===== src/rtl/lcd_char_ctrl.sv =====
// rtl/lcd_char_ctrl.sv - HD44780 8-bit character LCD controller with init sequence and frame writer
//
// Runs the power-up initialisation itself, then writes a ROWS x COLS frame,
// snapshotted from line_data, whenever refresh (or a coalesced pending request)
// is seen in IDLE.
// Optional feature macro: LCD_AUTO_REFRESH_EN (IDLE also starts a frame when
// line_data differs from the last snapshot).
//
// Ports:
//   clk        system clock, rising edge
//   rst_n      asynchronous active-low reset
//   line_data  frame text, row 0 / leftmost char in the MSBs
//   refresh    frame write request, sampled every cycle
//   busy       high during init and while a frame is being written
//   init_done  sticky, high once the init sequence has completed
//   rs, e      LCD register select and enable strobe
//   data       LCD data bus
module lcd_char_ctrl #(
  parameter int COLS  = 16,
  parameter int ROWS  = 2,
  parameter int T_PWR = 2000,
  parameter int T_SU  = 4,
  parameter int T_PW  = 20,
  parameter int T_GAP = 20,
  parameter int T_CLR = 300
) (
  input  logic                   clk,
  input  logic                   rst_n,
  input  logic [ROWS*COLS*8-1:0] line_data,
  input  logic                   refresh,
  output logic                   busy,
  output logic                   init_done,
  output logic                   rs,
  output logic                   e,
  output logic [7:0]             data
);

  localparam int B     = T_SU + T_PW + T_GAP;
  // The clear byte is stretched by T_CLR inside one count, so the counter must
  // hold the longer of the power-up wait and that stretched byte.
  localparam int T_MAX = (T_PWR > B + T_CLR) ? T_PWR : B + T_CLR;
  localparam int CW    = $clog2(T_MAX + 1);
  localparam int NCH   = ROWS * COLS;
  localparam int RW    = (ROWS > 1) ? $clog2(ROWS) : 1;
  localparam int KW    = (COLS > 1) ? $clog2(COLS) : 1;
  localparam int IW    = (NCH > 1) ? $clog2(NCH) : 1;

  localparam logic [CW-1:0] C_PWR_LAST = CW'(T_PWR - 1);
  localparam logic [CW-1:0] C_B_LAST   = CW'(B - 1);
  localparam logic [CW-1:0] C_CLR_LAST = CW'(B + T_CLR - 1);
  localparam logic [CW-1:0] C_E_START  = CW'(T_SU);
  localparam logic [CW-1:0] C_E_END    = CW'(T_SU + T_PW);
  localparam logic [RW-1:0] C_ROW_LAST = RW'(ROWS - 1);
  localparam logic [KW-1:0] C_COL_LAST = KW'(COLS - 1);

  localparam logic [2:0] S_PWR  = 3'd0;
  localparam logic [2:0] S_INIT = 3'd1;
  localparam logic [2:0] S_IDLE = 3'd2;
  localparam logic [2:0] S_SNAP = 3'd3;
  localparam logic [2:0] S_ADDR = 3'd4;
  localparam logic [2:0] S_CHAR = 3'd5;

  logic [2:0]               state_q, state_d;
  logic [CW-1:0]            cnt_q, cnt_d, cnt_inc;
  logic [2:0]               idx_q, idx_d;
  logic [RW-1:0]            row_q, row_d;
  logic [KW-1:0]            col_q, col_d;
  logic                     pending_q, pending_d;
  logic                     init_done_q, init_done_d;
  logic                     busy_q, rs_q, rs_d, e_q, e_d;
  logic [7:0]               data_q, data_d;
  logic [NCH-1:0][7:0]      frame_q;
  logic [IW-1:0]            ch_idx;
  logic                     byte_last, in_byte, req;

  function automatic logic [7:0] init_cmd(input logic [2:0] i);
    case (i)
      3'd0:    init_cmd = 8'h30;
      3'd1:    init_cmd = 8'h30;
      3'd2:    init_cmd = 8'h38;
      3'd3:    init_cmd = 8'h0C;
      3'd4:    init_cmd = 8'h01;
      3'd5:    init_cmd = 8'h06;
      default: init_cmd = 8'h00;
    endcase
  endfunction

  function automatic logic [7:0] row_base(input logic [RW-1:0] r);
    case (2'(r))
      2'd0:    row_base = 8'h80;
      2'd1:    row_base = 8'hC0;
      2'd2:    row_base = 8'h80 + 8'(COLS);
      default: row_base = 8'hC0 + 8'(COLS);
    endcase
  endfunction

`ifdef LCD_AUTO_REFRESH_EN
  assign req = refresh | pending_q | (line_data != frame_q);
`else
  assign req = refresh | pending_q;
`endif

  assign cnt_inc   = cnt_q + CW'(1);
  // Only the clear command (init index 4) carries the extra settle time.
  assign byte_last = (state_q == S_INIT && idx_q == 3'd4) ? (cnt_q == C_CLR_LAST)
                                                          : (cnt_q == C_B_LAST);

  always_comb begin
    state_d     = state_q;
    cnt_d       = cnt_q;
    idx_d       = idx_q;
    row_d       = row_q;
    col_d       = col_q;
    init_done_d = init_done_q;
    // Requests arriving while busy collapse into one pending frame.
    pending_d   = (state_q == S_IDLE) ? 1'b0 : (pending_q | refresh);
    case (state_q)
      S_PWR: begin
        if (cnt_q == C_PWR_LAST) begin
          state_d = S_INIT;
          cnt_d   = '0;
          idx_d   = '0;
        end else begin
          cnt_d = cnt_inc;
        end
      end
      S_INIT: begin
        if (byte_last) begin
          cnt_d = '0;
          if (idx_q == 3'd5) begin
            state_d     = S_IDLE;
            init_done_d = 1'b1;
          end else begin
            idx_d = idx_q + 3'd1;
          end
        end else begin
          cnt_d = cnt_inc;
        end
      end
      S_IDLE: begin
        if (req) state_d = S_SNAP;
      end
      S_SNAP: begin
        state_d = S_ADDR;
        cnt_d   = '0;
        row_d   = '0;
        col_d   = '0;
      end
      S_ADDR: begin
        if (byte_last) begin
          cnt_d   = '0;
          state_d = S_CHAR;
        end else begin
          cnt_d = cnt_inc;
        end
      end
      S_CHAR: begin
        if (byte_last) begin
          cnt_d = '0;
          if (col_q == C_COL_LAST) begin
            col_d = '0;
            if (row_q == C_ROW_LAST) begin
              state_d = S_IDLE;
            end else begin
              row_d   = row_q + RW'(1);
              state_d = S_ADDR;
            end
          end else begin
            col_d = col_q + KW'(1);
          end
        end else begin
          cnt_d = cnt_inc;
        end
      end
      default: state_d = S_PWR;
    endcase
  end

  // Leftmost char of row 0 sits in the top byte of the snapshot.
  assign ch_idx = IW'(NCH - 1) - (IW'(row_d) * IW'(COLS) + IW'(col_d));

  // Pin values are decoded from next-state so they are registered glitch-free.
  always_comb begin
    in_byte = 1'b0;
    rs_d    = 1'b0;
    data_d  = 8'h00;
    case (state_d)
      S_INIT: begin
        in_byte = 1'b1;
        data_d  = init_cmd(idx_d);
      end
      S_ADDR: begin
        in_byte = 1'b1;
        data_d  = row_base(row_d);
      end
      S_CHAR: begin
        in_byte = 1'b1;
        rs_d    = 1'b1;
        data_d  = frame_q[ch_idx];
      end
      default: ;
    endcase
    e_d = in_byte && (cnt_d >= C_E_START) && (cnt_d < C_E_END);
  end

  always_ff @(posedge clk or negedge rst_n) begin
    if (!rst_n) begin
      state_q     <= S_PWR;
      cnt_q       <= '0;
      idx_q       <= '0;
      row_q       <= '0;
      col_q       <= '0;
      pending_q   <= 1'b0;
      init_done_q <= 1'b0;
      busy_q      <= 1'b1;
      rs_q        <= 1'b0;
      e_q         <= 1'b0;
      data_q      <= 8'h00;
    end else begin
      state_q     <= state_d;
      cnt_q       <= cnt_d;
      idx_q       <= idx_d;
      row_q       <= row_d;
      col_q       <= col_d;
      pending_q   <= pending_d;
      init_done_q <= init_done_d;
      busy_q      <= (state_d != S_IDLE);
      rs_q        <= rs_d;
      e_q         <= e_d;
      data_q      <= data_d;
    end
  end

  always_ff @(posedge clk or negedge rst_n) begin
    if (!rst_n) begin
      frame_q <= '0;
    end else if (state_q == S_SNAP) begin
      frame_q <= line_data;
    end
  end

  assign busy      = busy_q;
  assign init_done = init_done_q;
  assign rs        = rs_q;
  assign e         = e_q;
  assign data      = data_q;

endmodule

===== config.mk =====
export PLATFORM = ihp-sg13g2
export DESIGN_NAME = lcd_char_ctrl
export DESIGN_NICKNAME = d
export VERILOG_FILES = /design/src/rtl/lcd_char_ctrl.sv
export SDC_FILE = /design/constraint.sdc
export NUM_CORES = 1
export LEC_CHECK = 0
export ABC_CLOCK_PERIOD_IN_PS = 3700
export BUFFER_PORTS_ARGS = -buffer_cell sg13g2_buf_4
export CORE_MARGIN = 20
export CORE_UTILIZATION = 61
export DETAILED_ROUTE_END_ITERATION = 16
export GPL_TIMING_DRIVEN = 0
export PLACE_DENSITY = 0.93
export SLEW_MARGIN = 30
export SYNTH_ARGS = -nofsm -noshare
export SYNTH_HDL_FRONTEND = slang
export SYNTH_SLANG_ARGS = --single-unit

===== constraint.sdc =====
create_clock -name clk -period 3.7 [get_ports clk]
set_input_delay 1.11 -clock clk [delete_from_list [all_inputs] [get_ports clk]]
set_output_delay 1.11 -clock clk [all_outputs]
set_load 0.03 [all_outputs]

==> flow_summary_export.csv, run 1 <==
group,metric,value,unit
yosys,synthTopCellsByCount,"mux2_1, dfrbpq_1, nand2_1",
timing,tightest_slew,518,ps
power,total_power,7.28,mW
critical_path,worst-path-buf-inv,10,
timing,min_period,3610,ps
detailed_routing,drt_iter0_markers,1420,
yosys,yosysMostFrequentCell,"mux2_1",
die,num_rows,53,
cts,clockRootBuffer,"buf_8",
detailed_routing,routed_via_density,7.85,
place,portBuffers,270,
die,start_util,62.8,%
detailed_routing,routedWlPerCell,49.1,um
cts,numClockSinks,291,
critical_path,endpoint_kind,"register",
power,p_per_area,222,nW/um2
place,gp_congestion,0.590,
grt,grt_pass1_wl,111,mm
critical_path,critPathTopFamily,"buffers and inverters",
critical_path,endpoint,"data[7]",
critical_path,reg2regPathDepth,20,
timing,timing.fmax,277,MHz
timing,rsz0062_at_grt,"false",
cts,clk_pin_slew,30,ps
grt,grt_pass1_vias,12521,
finish,layout.cells.non_filler,1609,
yosys,synth-compound-area-share,6.10,%
grt,grt_max_degree,9,
timing,finalCritPeriodShare,97.6,%
critical_path,rr_startpoint,"idx_q[2]",
yosys,synth_top_area_share,55.0,%
timing,clock_skew,11.6,ps
place,dpl_cell_area,30700,um2
finish,diodes,0,
place,dp_cells,1559,
cts,clk_path_buf_depth,3,
grt,antenna_found_initial,0,
yosys,synth.area.mux_share,24.7,%
critical_path,cp_max_fo,8,
cts,cts_tree,"done",
yosys,syn_area_per_cell,22.3,um2
yosys,synthCells,1164,
critical_path,path_depth,20,
timing,slew_headroom,79.3,%
cts,ctsHtreeMaxLevel,3,
critical_path,cp.arrival,3760,ps
detailed_routing,drt_wl_total,79.0,mm
yosys,synth.distinct_cells,39,
die,dieWidth,246,um
die,ios,271,
timing,report.final.slew_viol_count,0,
cts,cts_resized,2,
yosys,synthXorXnorAreaFrac,0.224,%
timing,drv_fanout,0,
critical_path,timing.rr.end,"data[7]",
yosys,synth_top_area_cell,"dfrbpq_1",
yosys,ys_seq_area_share,55.0,%
finish,n_fill_cell,1185,
critical_path,worstSetupStartpoint,"idx_q[2]",
detailed_routing,dr_total_vias,12628,
grt,track_usage,16.7,%
die,dieArea,60600,um2
power,irDropWorstVdd,3.02,mV
critical_path,reg2reg_setup_slack,90,ps
yosys,synth_warnings,1,
die,die_y,246,um
cts,numCtsBuffers,46,
detailed_routing,drt-pass1-iter-count,5,
timing,setup_viol,0,
yosys,synth_comb_area_leader,"multiplexers",
power,power.leakage,872,nW
yosys,syn-num-nets,1423,
finish,drive_above_1_share,23.2,%
min_path,hp-class,"reg2reg",
die,core_area,41300,um2
run_status,status,"complete, no violations",
die,n_tap_cell,0,
job,drv_cap,0,
timing,hold_viol,0,
finish,nNetsFinal,1866,
finish,fin_area,32800,um2
critical_path,crit_type,"reg2reg",
critical_path,critPathLaunchType,"register",
grt,grt-ovfl-total,0,
detailed_routing,antenna_left,0,
yosys,synth_seq_cells,291,
critical_path,crit_required,3850,ps
yosys,synth_area,25900,um2
yosys,synthSimpleGateAreaFrac,9.68,%
cts,cts_setup_buffers,0,
place,dp_hpwl,57.2,mm
cts,clkLatencyLatePin,310,ps
cts,cts_hold_buf,0,
yosys,synthFlopType,"dfrbpq_1",
critical_path,max_stage_delay,300,ps
detailed_routing,drc,0,
critical_path,path_cells,"buf_2 -> buf_1 -> nand2b_1 -> nor4_1 -> mux2_1 -> buf_4 -> buf_1 -> a21oi_1 -> nor2_1 -> buf_4 -> buf_2 -> buf_8 -> buf_1 -> buf_8 -> buf_2 -> mux2_1 -> nor2_1 -> nor4_1 -> nor2_1 -> o21ai_1",
yosys,synth.area.top_cells,"dfrbpq_1, mux2_1, mux4_1, nand2_1, o21ai_1",
finish,utilization,79.6,%
critical_path,slowest_stage,"buf_1",
finish,syn_to_final_growth,26.6,%
==> registers in the layout (all words and copies together), names as in the netlist <==
signal     cells
col_q          4
rs             1
row_q          1
frame_q      256
state_q        3
init_done      1
pending_q      1
data           8
cnt_q         11
idx_q          3
busy           1
e              1
==> cells in the final DEF (no fill, tap or decap), types with 4 or more instances in the layout <==
master,n
buf_8,16
mux4_1,22
and3_1,5
xnor2_1,4
buf_16,43
a221oi_1,26
buf_2,20
nor2_1,51
nand4_1,14
nor3_1,22
nand2b_1,25
o21ai_1,47
nand3b_1,7
buf_4,283
a21o_1,19
mux2_1,306
a21oi_1,30
and2_1,19
nand3_1,30
a22oi_1,23
nor2b_1,4
nand2_1,77
inv_1,13
and4_1,6
nor4_1,9
buf_1,177
dfrbpq_1,291
==> how the worst min path moves through the flow <==
| stage | from | to | slack, ps | depth (start not counted) |
|---|---|---|---|---|
| 3_3_place_gp | init_done | init_done | 300 | 1 |
| 6_report | init_done | init_done | 290 | 1 |
| 5_1_grt | init_done | init_done | 310 | 1 |
| 3_5_place_dp | init_done | init_done | 290 | 1 |
| 4_1_cts | init_done | init_done | 300 | 1 |
| 2_1_floorplan | pending_q | pending_q | 280 | 2 |
==> worst reg2reg max path, stage delays in order, from the launching register on <==
cell and delay [ps]:
dfrbpq_1 170, buf_2 70, buf_1 170, nand2b_1 150
nor4_1 250, mux2_1 170, buf_4 90, buf_1 160
a21oi_1 140, nor2_1 120, buf_4 130, buf_2 190
buf_8 140, buf_1 300, buf_8 170, buf_2 250
mux2_1 200, nor2_1 50, nor4_1 200, nor2_1 140
o21ai_1 190
==> layer usage <==
layer	vias to the layer above	GRT usage, %	wire [um]
Metal1	5374	-	-
Metal2	6077	40.2	36000
Metal3	1105	24.1	32000
Metal4	72	4.85	10600
Metal5	-	0.102	432
==> power by group <==
group	internal [mW]	total, mW	switching, mW
Clock	1.78	2.76	0.979
Sequential	4.26	4.26	0.00220
Combinational	0.148	0.256	0.108
Total	6.19	7.28	1.09
==> layout make-up <==
type | count | area (um2) | share of cell area [%]
Multi-Input combinational cell | 762 | 10600 | 32.2
Sequential cell | 291 | 14300 | 43.4
Inverter | 17 | 103 | 0.315
Clock buffer | 50 | 2070 | 6.31
Timing Repair Buffer | 395 | 4830 | 14.7
Buffer | 94 | 996 | 3.04
==> cell families after synthesis <==
kind of cell           count (synthesis)
buffers and inverters                111
AND/OR/NAND/NOR                      283
flip-flops                           291
XOR/XNOR                               4
AO/OA/AOI/OAI                        146
multiplexers                         329
==> through the flow <==
step	TNS (ps)	setup WS (ps)	hold slack [ps]
after detailed placement	-11.3	-11.3	289
final	0	90.3	292
after floorplan	0	1750	285
after CTS	0	44.7	297
after global placement	0	530	301
after global routing	0	0.987	311
No activity file was read; power rests on OpenSTA's default activity.
==> run 2, diff against run 1 <==
ABC_CLOCK_PERIOD_IN_PS = 3350   (was 3700)
CORE_UTILIZATION = 56   (was 61)
PLACE_DENSITY = 0.87   (was 0.93)
clock period = 3.35 ns   (was 3.7 ns; I/O delays follow)
==> run 2 against run 1 <==
  * Count of clock-buffer cells in the layout unchanged
  * Non-clock buffer count decreased by 3
  * Via count decreased by 7.7%
  * Combinational power is 7% higher
  * Global-route usage is 2.6 points lower
  * Wire length decreased by 11%
  * Final area hardly changed
  * Cell count is 0.19% lower
  * Clock power rose by 9.1%
  * Worst setup slack better by 75 ps
  * Critical endpoint is now data[2]
==> flow_summary_export.csv, run 2 (synthesis results as in run 1) <==
group,metric,value,unit
die,die_y,255,um
critical_path,path_depth,19,
timing,hold_viol,0,
grt,grt_max_degree,9,
power,p_per_area,243,nW/um2
critical_path,crit_type,"reg2reg",
detailed_routing,routed_via_density,7.26,
detailed_routing,drt-pass1-iter-count,4,
timing,worst_slack,165,ps
cts,numClockSinks,291,
place,dp_cells,1556,
power,p_comb_share,3.4,%
timing,holdWs,300,ps
finish,n_fill_cell,1765,
job,drv_cap,0,
critical_path,critPathLaunchType,"register",
timing,rsz0062_at_grt,"false",
power,irDropWorstVdd,3.67,mV
critical_path,endpoint,"data[2]",
grt,antenna_found_initial,0,
finish,syn_to_final_growth,26.7,%
critical_path,reg2reg_setup_slack,170,ps
place,pre_cts_slack,-396,ps
die,n_tap_cell,0,
power,internal_power,6.83,mW
finish,fin_area,32800,um2
detailed_routing,drt_iter0_markers,1066,
finish,layout_commonest_cell,"mux2_1",
timing,tightest_slew,490,ps
grt,track_usage,14.1,%
grt,grt-ovfl-total,0,
place,gp_congestion,0.592,
finish,diodes,0,
critical_path,reg2regPathDepth,19,
timing,slew_headroom,80.4,%
place,dp_hpwl,55.6,mm
critical_path,max_stage_delay,270,ps
finish,mostFrequentLayoutCells,"mux2_1, dfrbpq_1, buf_4",
cts,ctsHtreeMaxLevel,3,
finish,drive_above_1_share,23.5,%
finish,top_register,"frame_q",
power,pwr-share-clk,37.6,%
finish,largest_reg_flops,256,
cts,cts_tree,"done",
detailed_routing,drc,0,
die,dieWidth,255,um
cts,clockRootBuffer,"buf_8",
power,switching_share,14.4,%
power,p_sw,1.15,mW
detailed_routing,antenna_left,0,
cts,clk_pin_slew,30,ps
critical_path,path_cells,"buf_2 -> buf_1 -> nand2b_1 -> nor4_2 -> mux2_1 -> buf_4 -> buf_1 -> nand4_1 -> and2_1 -> buf_4 -> inv_2 -> buf_4 -> buf_2 -> buf_4 -> buf_1 -> mux4_1 -> a22oi_1 -> nand3_1 -> a21o_1",
critical_path,slowest_stage,"mux4_1",
timing,min_period,3180,ps
power,seq_power_share,58.9,%
timing,report.final.slew_viol_count,0,
critical_path,crit_required,3540,ps
critical_path,critPathTopFamily,"buffers and inverters",
timing,setup_viol,0,
timing,clock_skew,13.4,ps
grt,grt_pass1_wl,101,mm
timing,timing.fmax,314,MHz
critical_path,cpMostUsedCell,"buf_4",
critical_path,rr_startpoint,"idx_q[2]",
die,start_util,57.1,%
critical_path,endpoint_kind,"register",
finish,nNetsFinal,1863,
critical_path,worst-path-buf-inv,10,
cts,clk_path_buf_depth,3,
critical_path,cp_max_fo,8,
place,dpl_cell_area,30700,um2
die,num_rows,56,
detailed_routing,routedWlPerCell,44.0,um
detailed_routing,dr_total_vias,11656,
die,core_area,45400,um2
finish,layout.cells.non_filler,1606,
min_path,hp-class,"reg2reg",
timing,finalCritPeriodShare,95.1,%
cts,clkLatencyLatePin,320,ps
critical_path,cp.arrival,3370,ps
die,dieArea,65100,um2
place,portBuffers,270,
run_status,status,"complete, no violations",
finish,utilization,72.3,%
die,ios,271,
detailed_routing,drt_wl_total,70.6,mm
critical_path,worstSetupStartpoint,"idx_q[2]",
grt,grt_pass1_vias,11794,
power,power.leakage,1090,nW
critical_path,timing.rr.end,"data[2]",
timing,drv_fanout,0,
finish,seqCellArea,14300,um2
finish,multi_input_area,10600,um2
cts,numCtsBuffers,46,
cts,cts_hold_buf,0,
## run 2: cell count changes in the layout (fill, tap and decap cells not counted)
cell,delta
buf_1,-6
buf_2,+1
buf_4,+2
nor4_1,-1
nor4_2,+1
## run 2: worst min path at each step
| stage | to | slack, ps | depth (start not counted) | from |
|---|---|---|---|---|
| finish | init_done | 300 | 1 | init_done |
| global route | frame_q[186] | 320 | 1 | frame_q[186] |
| CTS | init_done | 310 | 1 | init_done |
| detailed placement | init_done | 300 | 1 | init_done |
| global placement | init_done | 300 | 1 | init_done |
| floorplan | pending_q | 280 | 2 | pending_q |
## run 2: final cells by class
type                    count  share of cell area, %
repair buffers            392                   14.7
inverters                  17                  0.315
flip-flops and latches    291                   43.4
multi-input cells         762                   32.2
clock buffers              50                   6.31
plain buffers              94                   3.03
## run 2: per-stage QoR
step           power, mW  TNS, ps
3_5_place_dp        5.01    -2400
5_1_grt             8.10        0
2_1_floorplan       4.77        0
6_report            7.99        0
4_1_cts             7.97        0
3_3_place_gp        5.01        0
## run 2: repair_timing
item | 4_1_cts | 5_1_grt
setup buffers | 0 | 0
resized for setup | 6 | 4
setup endpoints to repair | 8 | 8
pin swaps | 0 | 0
## run 2: power by group through the flow
stage	combinational, mW	clock [mW]	sequential (mW)
floorplan	0.0215	0	4.75
global route	0.288	3.10	4.70
finish	0.275	3.01	4.71
CTS	0.272	2.99	4.71
detailed placement	0.270	0	4.74
global placement	0.247	0	4.76
## run 2: routing by layer
layer   wire, um  vias to the layer above  GRT usage [%]
Metal1         -                     5368              -
Metal2     34400                     5592           35.5
Metal3     30300                      678           21.3
Metal4      5570                       18           1.24
Metal5       328                        -          0.138
## run 2: worst reg2reg max path, stage delays in order (launching register included)
cell and delay [ps]:
dfrbpq_1 170, buf_2 80, buf_1 150, nand2b_1 150
nor4_2 180, mux2_1 150, buf_4 90, buf_1 170
nand4_1 140, and2_1 110, buf_4 120, inv_2 60
buf_4 130, buf_2 220, buf_4 180, buf_1 260
mux4_1 270, a22oi_1 130, nand3_1 150, a21o_1 150
==> run 3, diff against run 2 <==
REMOVE_ABC_BUFFERS = 1   (was unset)
==> run 3 against run 2 <==
  * Wire length down 13%
  * Combinational power down 4%
  * Clock power about the same
  * Critical path type unchanged
  * Largest cell class unchanged
==> flow_summary_export.csv, run 3 (synthesis results as in run 1) <==
group,metric,value,unit
cts,ctsHtreeMaxLevel,3,
place,portBuffers,270,
cts,clk_path_buf_depth,3,
power,internal_power,6.83,mW
critical_path,cpMostUsedCell,"buf_1",
timing,worst_slack,84.2,ps
cts,numCtsBuffers,46,
finish,seqCellArea,14300,um2
critical_path,critPathLaunchType,"register",
power,p_comb_share,3.3,%
power,switching_share,14.1,%
finish,drive_above_1_share,22.4,%
timing,slew_headroom,80.3,%
timing,min_period,3270,ps
detailed_routing,antenna_left,0,
finish,top_register,"frame_q",
power,seq_power_share,59.2,%
power,pwr-share-clk,37.5,%
cts,cts_tree,"done",
detailed_routing,routed_via_density,6.88,
timing,holdWs,291,ps
place,pre_cts_slack,-799,ps
run_status,status,"complete, no violations",
grt,grt_pass1_wl,90.4,mm
detailed_routing,drt_wl_total,61.4,mm
die,num_rows,56,
finish,multi_input_area,10600,um2
die,dieArea,65100,um2
critical_path,crit_required,3500,ps
detailed_routing,drt_iter0_markers,717,
grt,grt-ovfl-total,0,
cts,clkLatencyLatePin,300,ps
critical_path,slowest_stage,"a221oi_1",
job,drv_cap,0,
timing,setup_viol,0,
grt,track_usage,12.2,%
critical_path,endpoint_kind,"register",
grt,antenna_found_initial,0,
timing,timing.fmax,306,MHz
critical_path,rr_startpoint,"state_q[1]",
power,irDropWorstVdd,3.17,mV
timing,hold_viol,0,
timing,rsz0062_at_grt,"true",
critical_path,path_cells,"buf_1 -> buf_1 -> inv_1 -> nor2_1 -> buf_1 -> buf_1 -> nor2_1 -> o21ai_1 -> and2_1 -> buf_2 -> buf_4 -> inv_2 -> buf_4 -> nor2_2 -> buf_4 -> nand3_1 -> and3_1 -> a221oi_1 -> o21ai_1",
timing,report.final.slew_viol_count,0,
timing,drv_fanout,0,
place,dpl_cell_area,30100,um2
critical_path,reg2regPathDepth,19,
finish,nNetsFinal,1815,
timing,tightest_slew,494,ps
finish,utilization,70.9,%
die,n_tap_cell,0,
die,ios,271,
place,dp_hpwl,48.6,mm
cts,numClockSinks,291,
die,start_util,57.1,%
power,power.leakage,1100,nW
finish,largest_reg_flops,256,
die,dieWidth,255,um
die,core_area,45400,um2
timing,tns,0,ps
min_path,holdPathStages,1,
finish,n_fill_cell,1842,
finish,diodes,0,
detailed_routing,routedWlPerCell,39.4,um
min_path,hp-class,"reg2reg",
power,p_sw,1.13,mW
finish,layout_commonest_cell,"mux2_1",
die,die_y,255,um
detailed_routing,drc,0,
finish,fin_area,32200,um2
timing,clock_skew,10.6,ps
cts,clockRootBuffer,"buf_8",
critical_path,cp.arrival,3420,ps
power,p_per_area,247,nW/um2
place,gp_congestion,0.587,
critical_path,cp_max_fo,8,
finish,syn_to_final_growth,24.3,%
finish,mostFrequentLayoutCells,"mux2_1, dfrbpq_1, buf_4",
detailed_routing,dr_total_vias,10713,
min_path,min_to,"init_done",
timing,finalCritPeriodShare,97.5,%
critical_path,timing.rr.end,"data[1]",
critical_path,max_stage_delay,310,ps
grt,grt_max_degree,9,
detailed_routing,drt-pass1-iter-count,5,
grt,grt_pass1_vias,11223,
critical_path,reg2reg_setup_slack,80,ps
min_path,holdCritStartpoint,"init_done",
critical_path,crit_type,"reg2reg",
cts,clk_pin_slew,30,ps
-- run 3: area by class of cell --
cell class | instances | share of cell area (%)
Multi-Input combinational cell | 762 | 32.9
Timing Repair Buffer | 438 | 16.1
Sequential cell | 291 | 44.3
Inverter | 17 | 0.321
Clock buffer | 50 | 6.43
-- run 3: worst max-delay path by stage --
stage / startpoint / endpoint / slack [ps] / cells past startpoint
6_report: state_q[1] / data[1] / 80 / 19
5_1_grt: state_q[1] / data[1] / -100 / 18
2_1_floorplan: state_q[1] / data[1] / -6490 / 11
3_5_place_dp: state_q[1] / data[1] / -800 / 21
4_1_cts: state_q[1] / data[1] / 110 / 17
3_3_place_gp: state_q[1] / data[1] / -10530 / 11
-- run 3: through the flow --
stage / instances / power [mW]
final: 1558 / 7.96
after CTS: 1558 / 7.97
after detailed placement: 1510 / 5.01
after global routing: 1558 / 8.10
after floorplan: 1070 / 4.77
after global placement: 1340 / 5.00
-- run 3: routing by layer --
layer | track usage (%) | up-vias | part of all wire (%) | routed length, um
Metal5 | 0 | - | 0.085 | 52
Metal1 | - | 5270 | - | -
Metal3 | 19.1 | 384 | 45 | 27400
Metal4 | 0.367 | 8 | 4.2 | 2570
Metal2 | 30.8 | 5051 | 51 | 31400
-- run 3: timing repair --
item,in CTS,in global routing
resized for setup,18,4
hold buffers,0,0
pin swaps,1,1
setup endpoints to repair,8,5
setup buffers,1,0
-- run 3: power by group through the flow --
stage | Combinational [mW] | Clock (mW) | Sequential (mW)
after floorplan | 0.0154 | 0 | 4.75
after global placement | 0.237 | 0 | 4.76
after detailed placement | 0.262 | 0 | 4.75
after CTS | 0.264 | 2.99 | 4.71
after global routing | 0.280 | 3.11 | 4.71
final | 0.264 | 2.99 | 4.71
-- run 3: worst max-delay path: cells and delay by family, from the launching register on --
kind	cells	cell delay, ps
buffers and inverters	10	1770
and+or+nand+nor	6	650
AOI/OAI and AO/OA	3	520
DFF	1	170
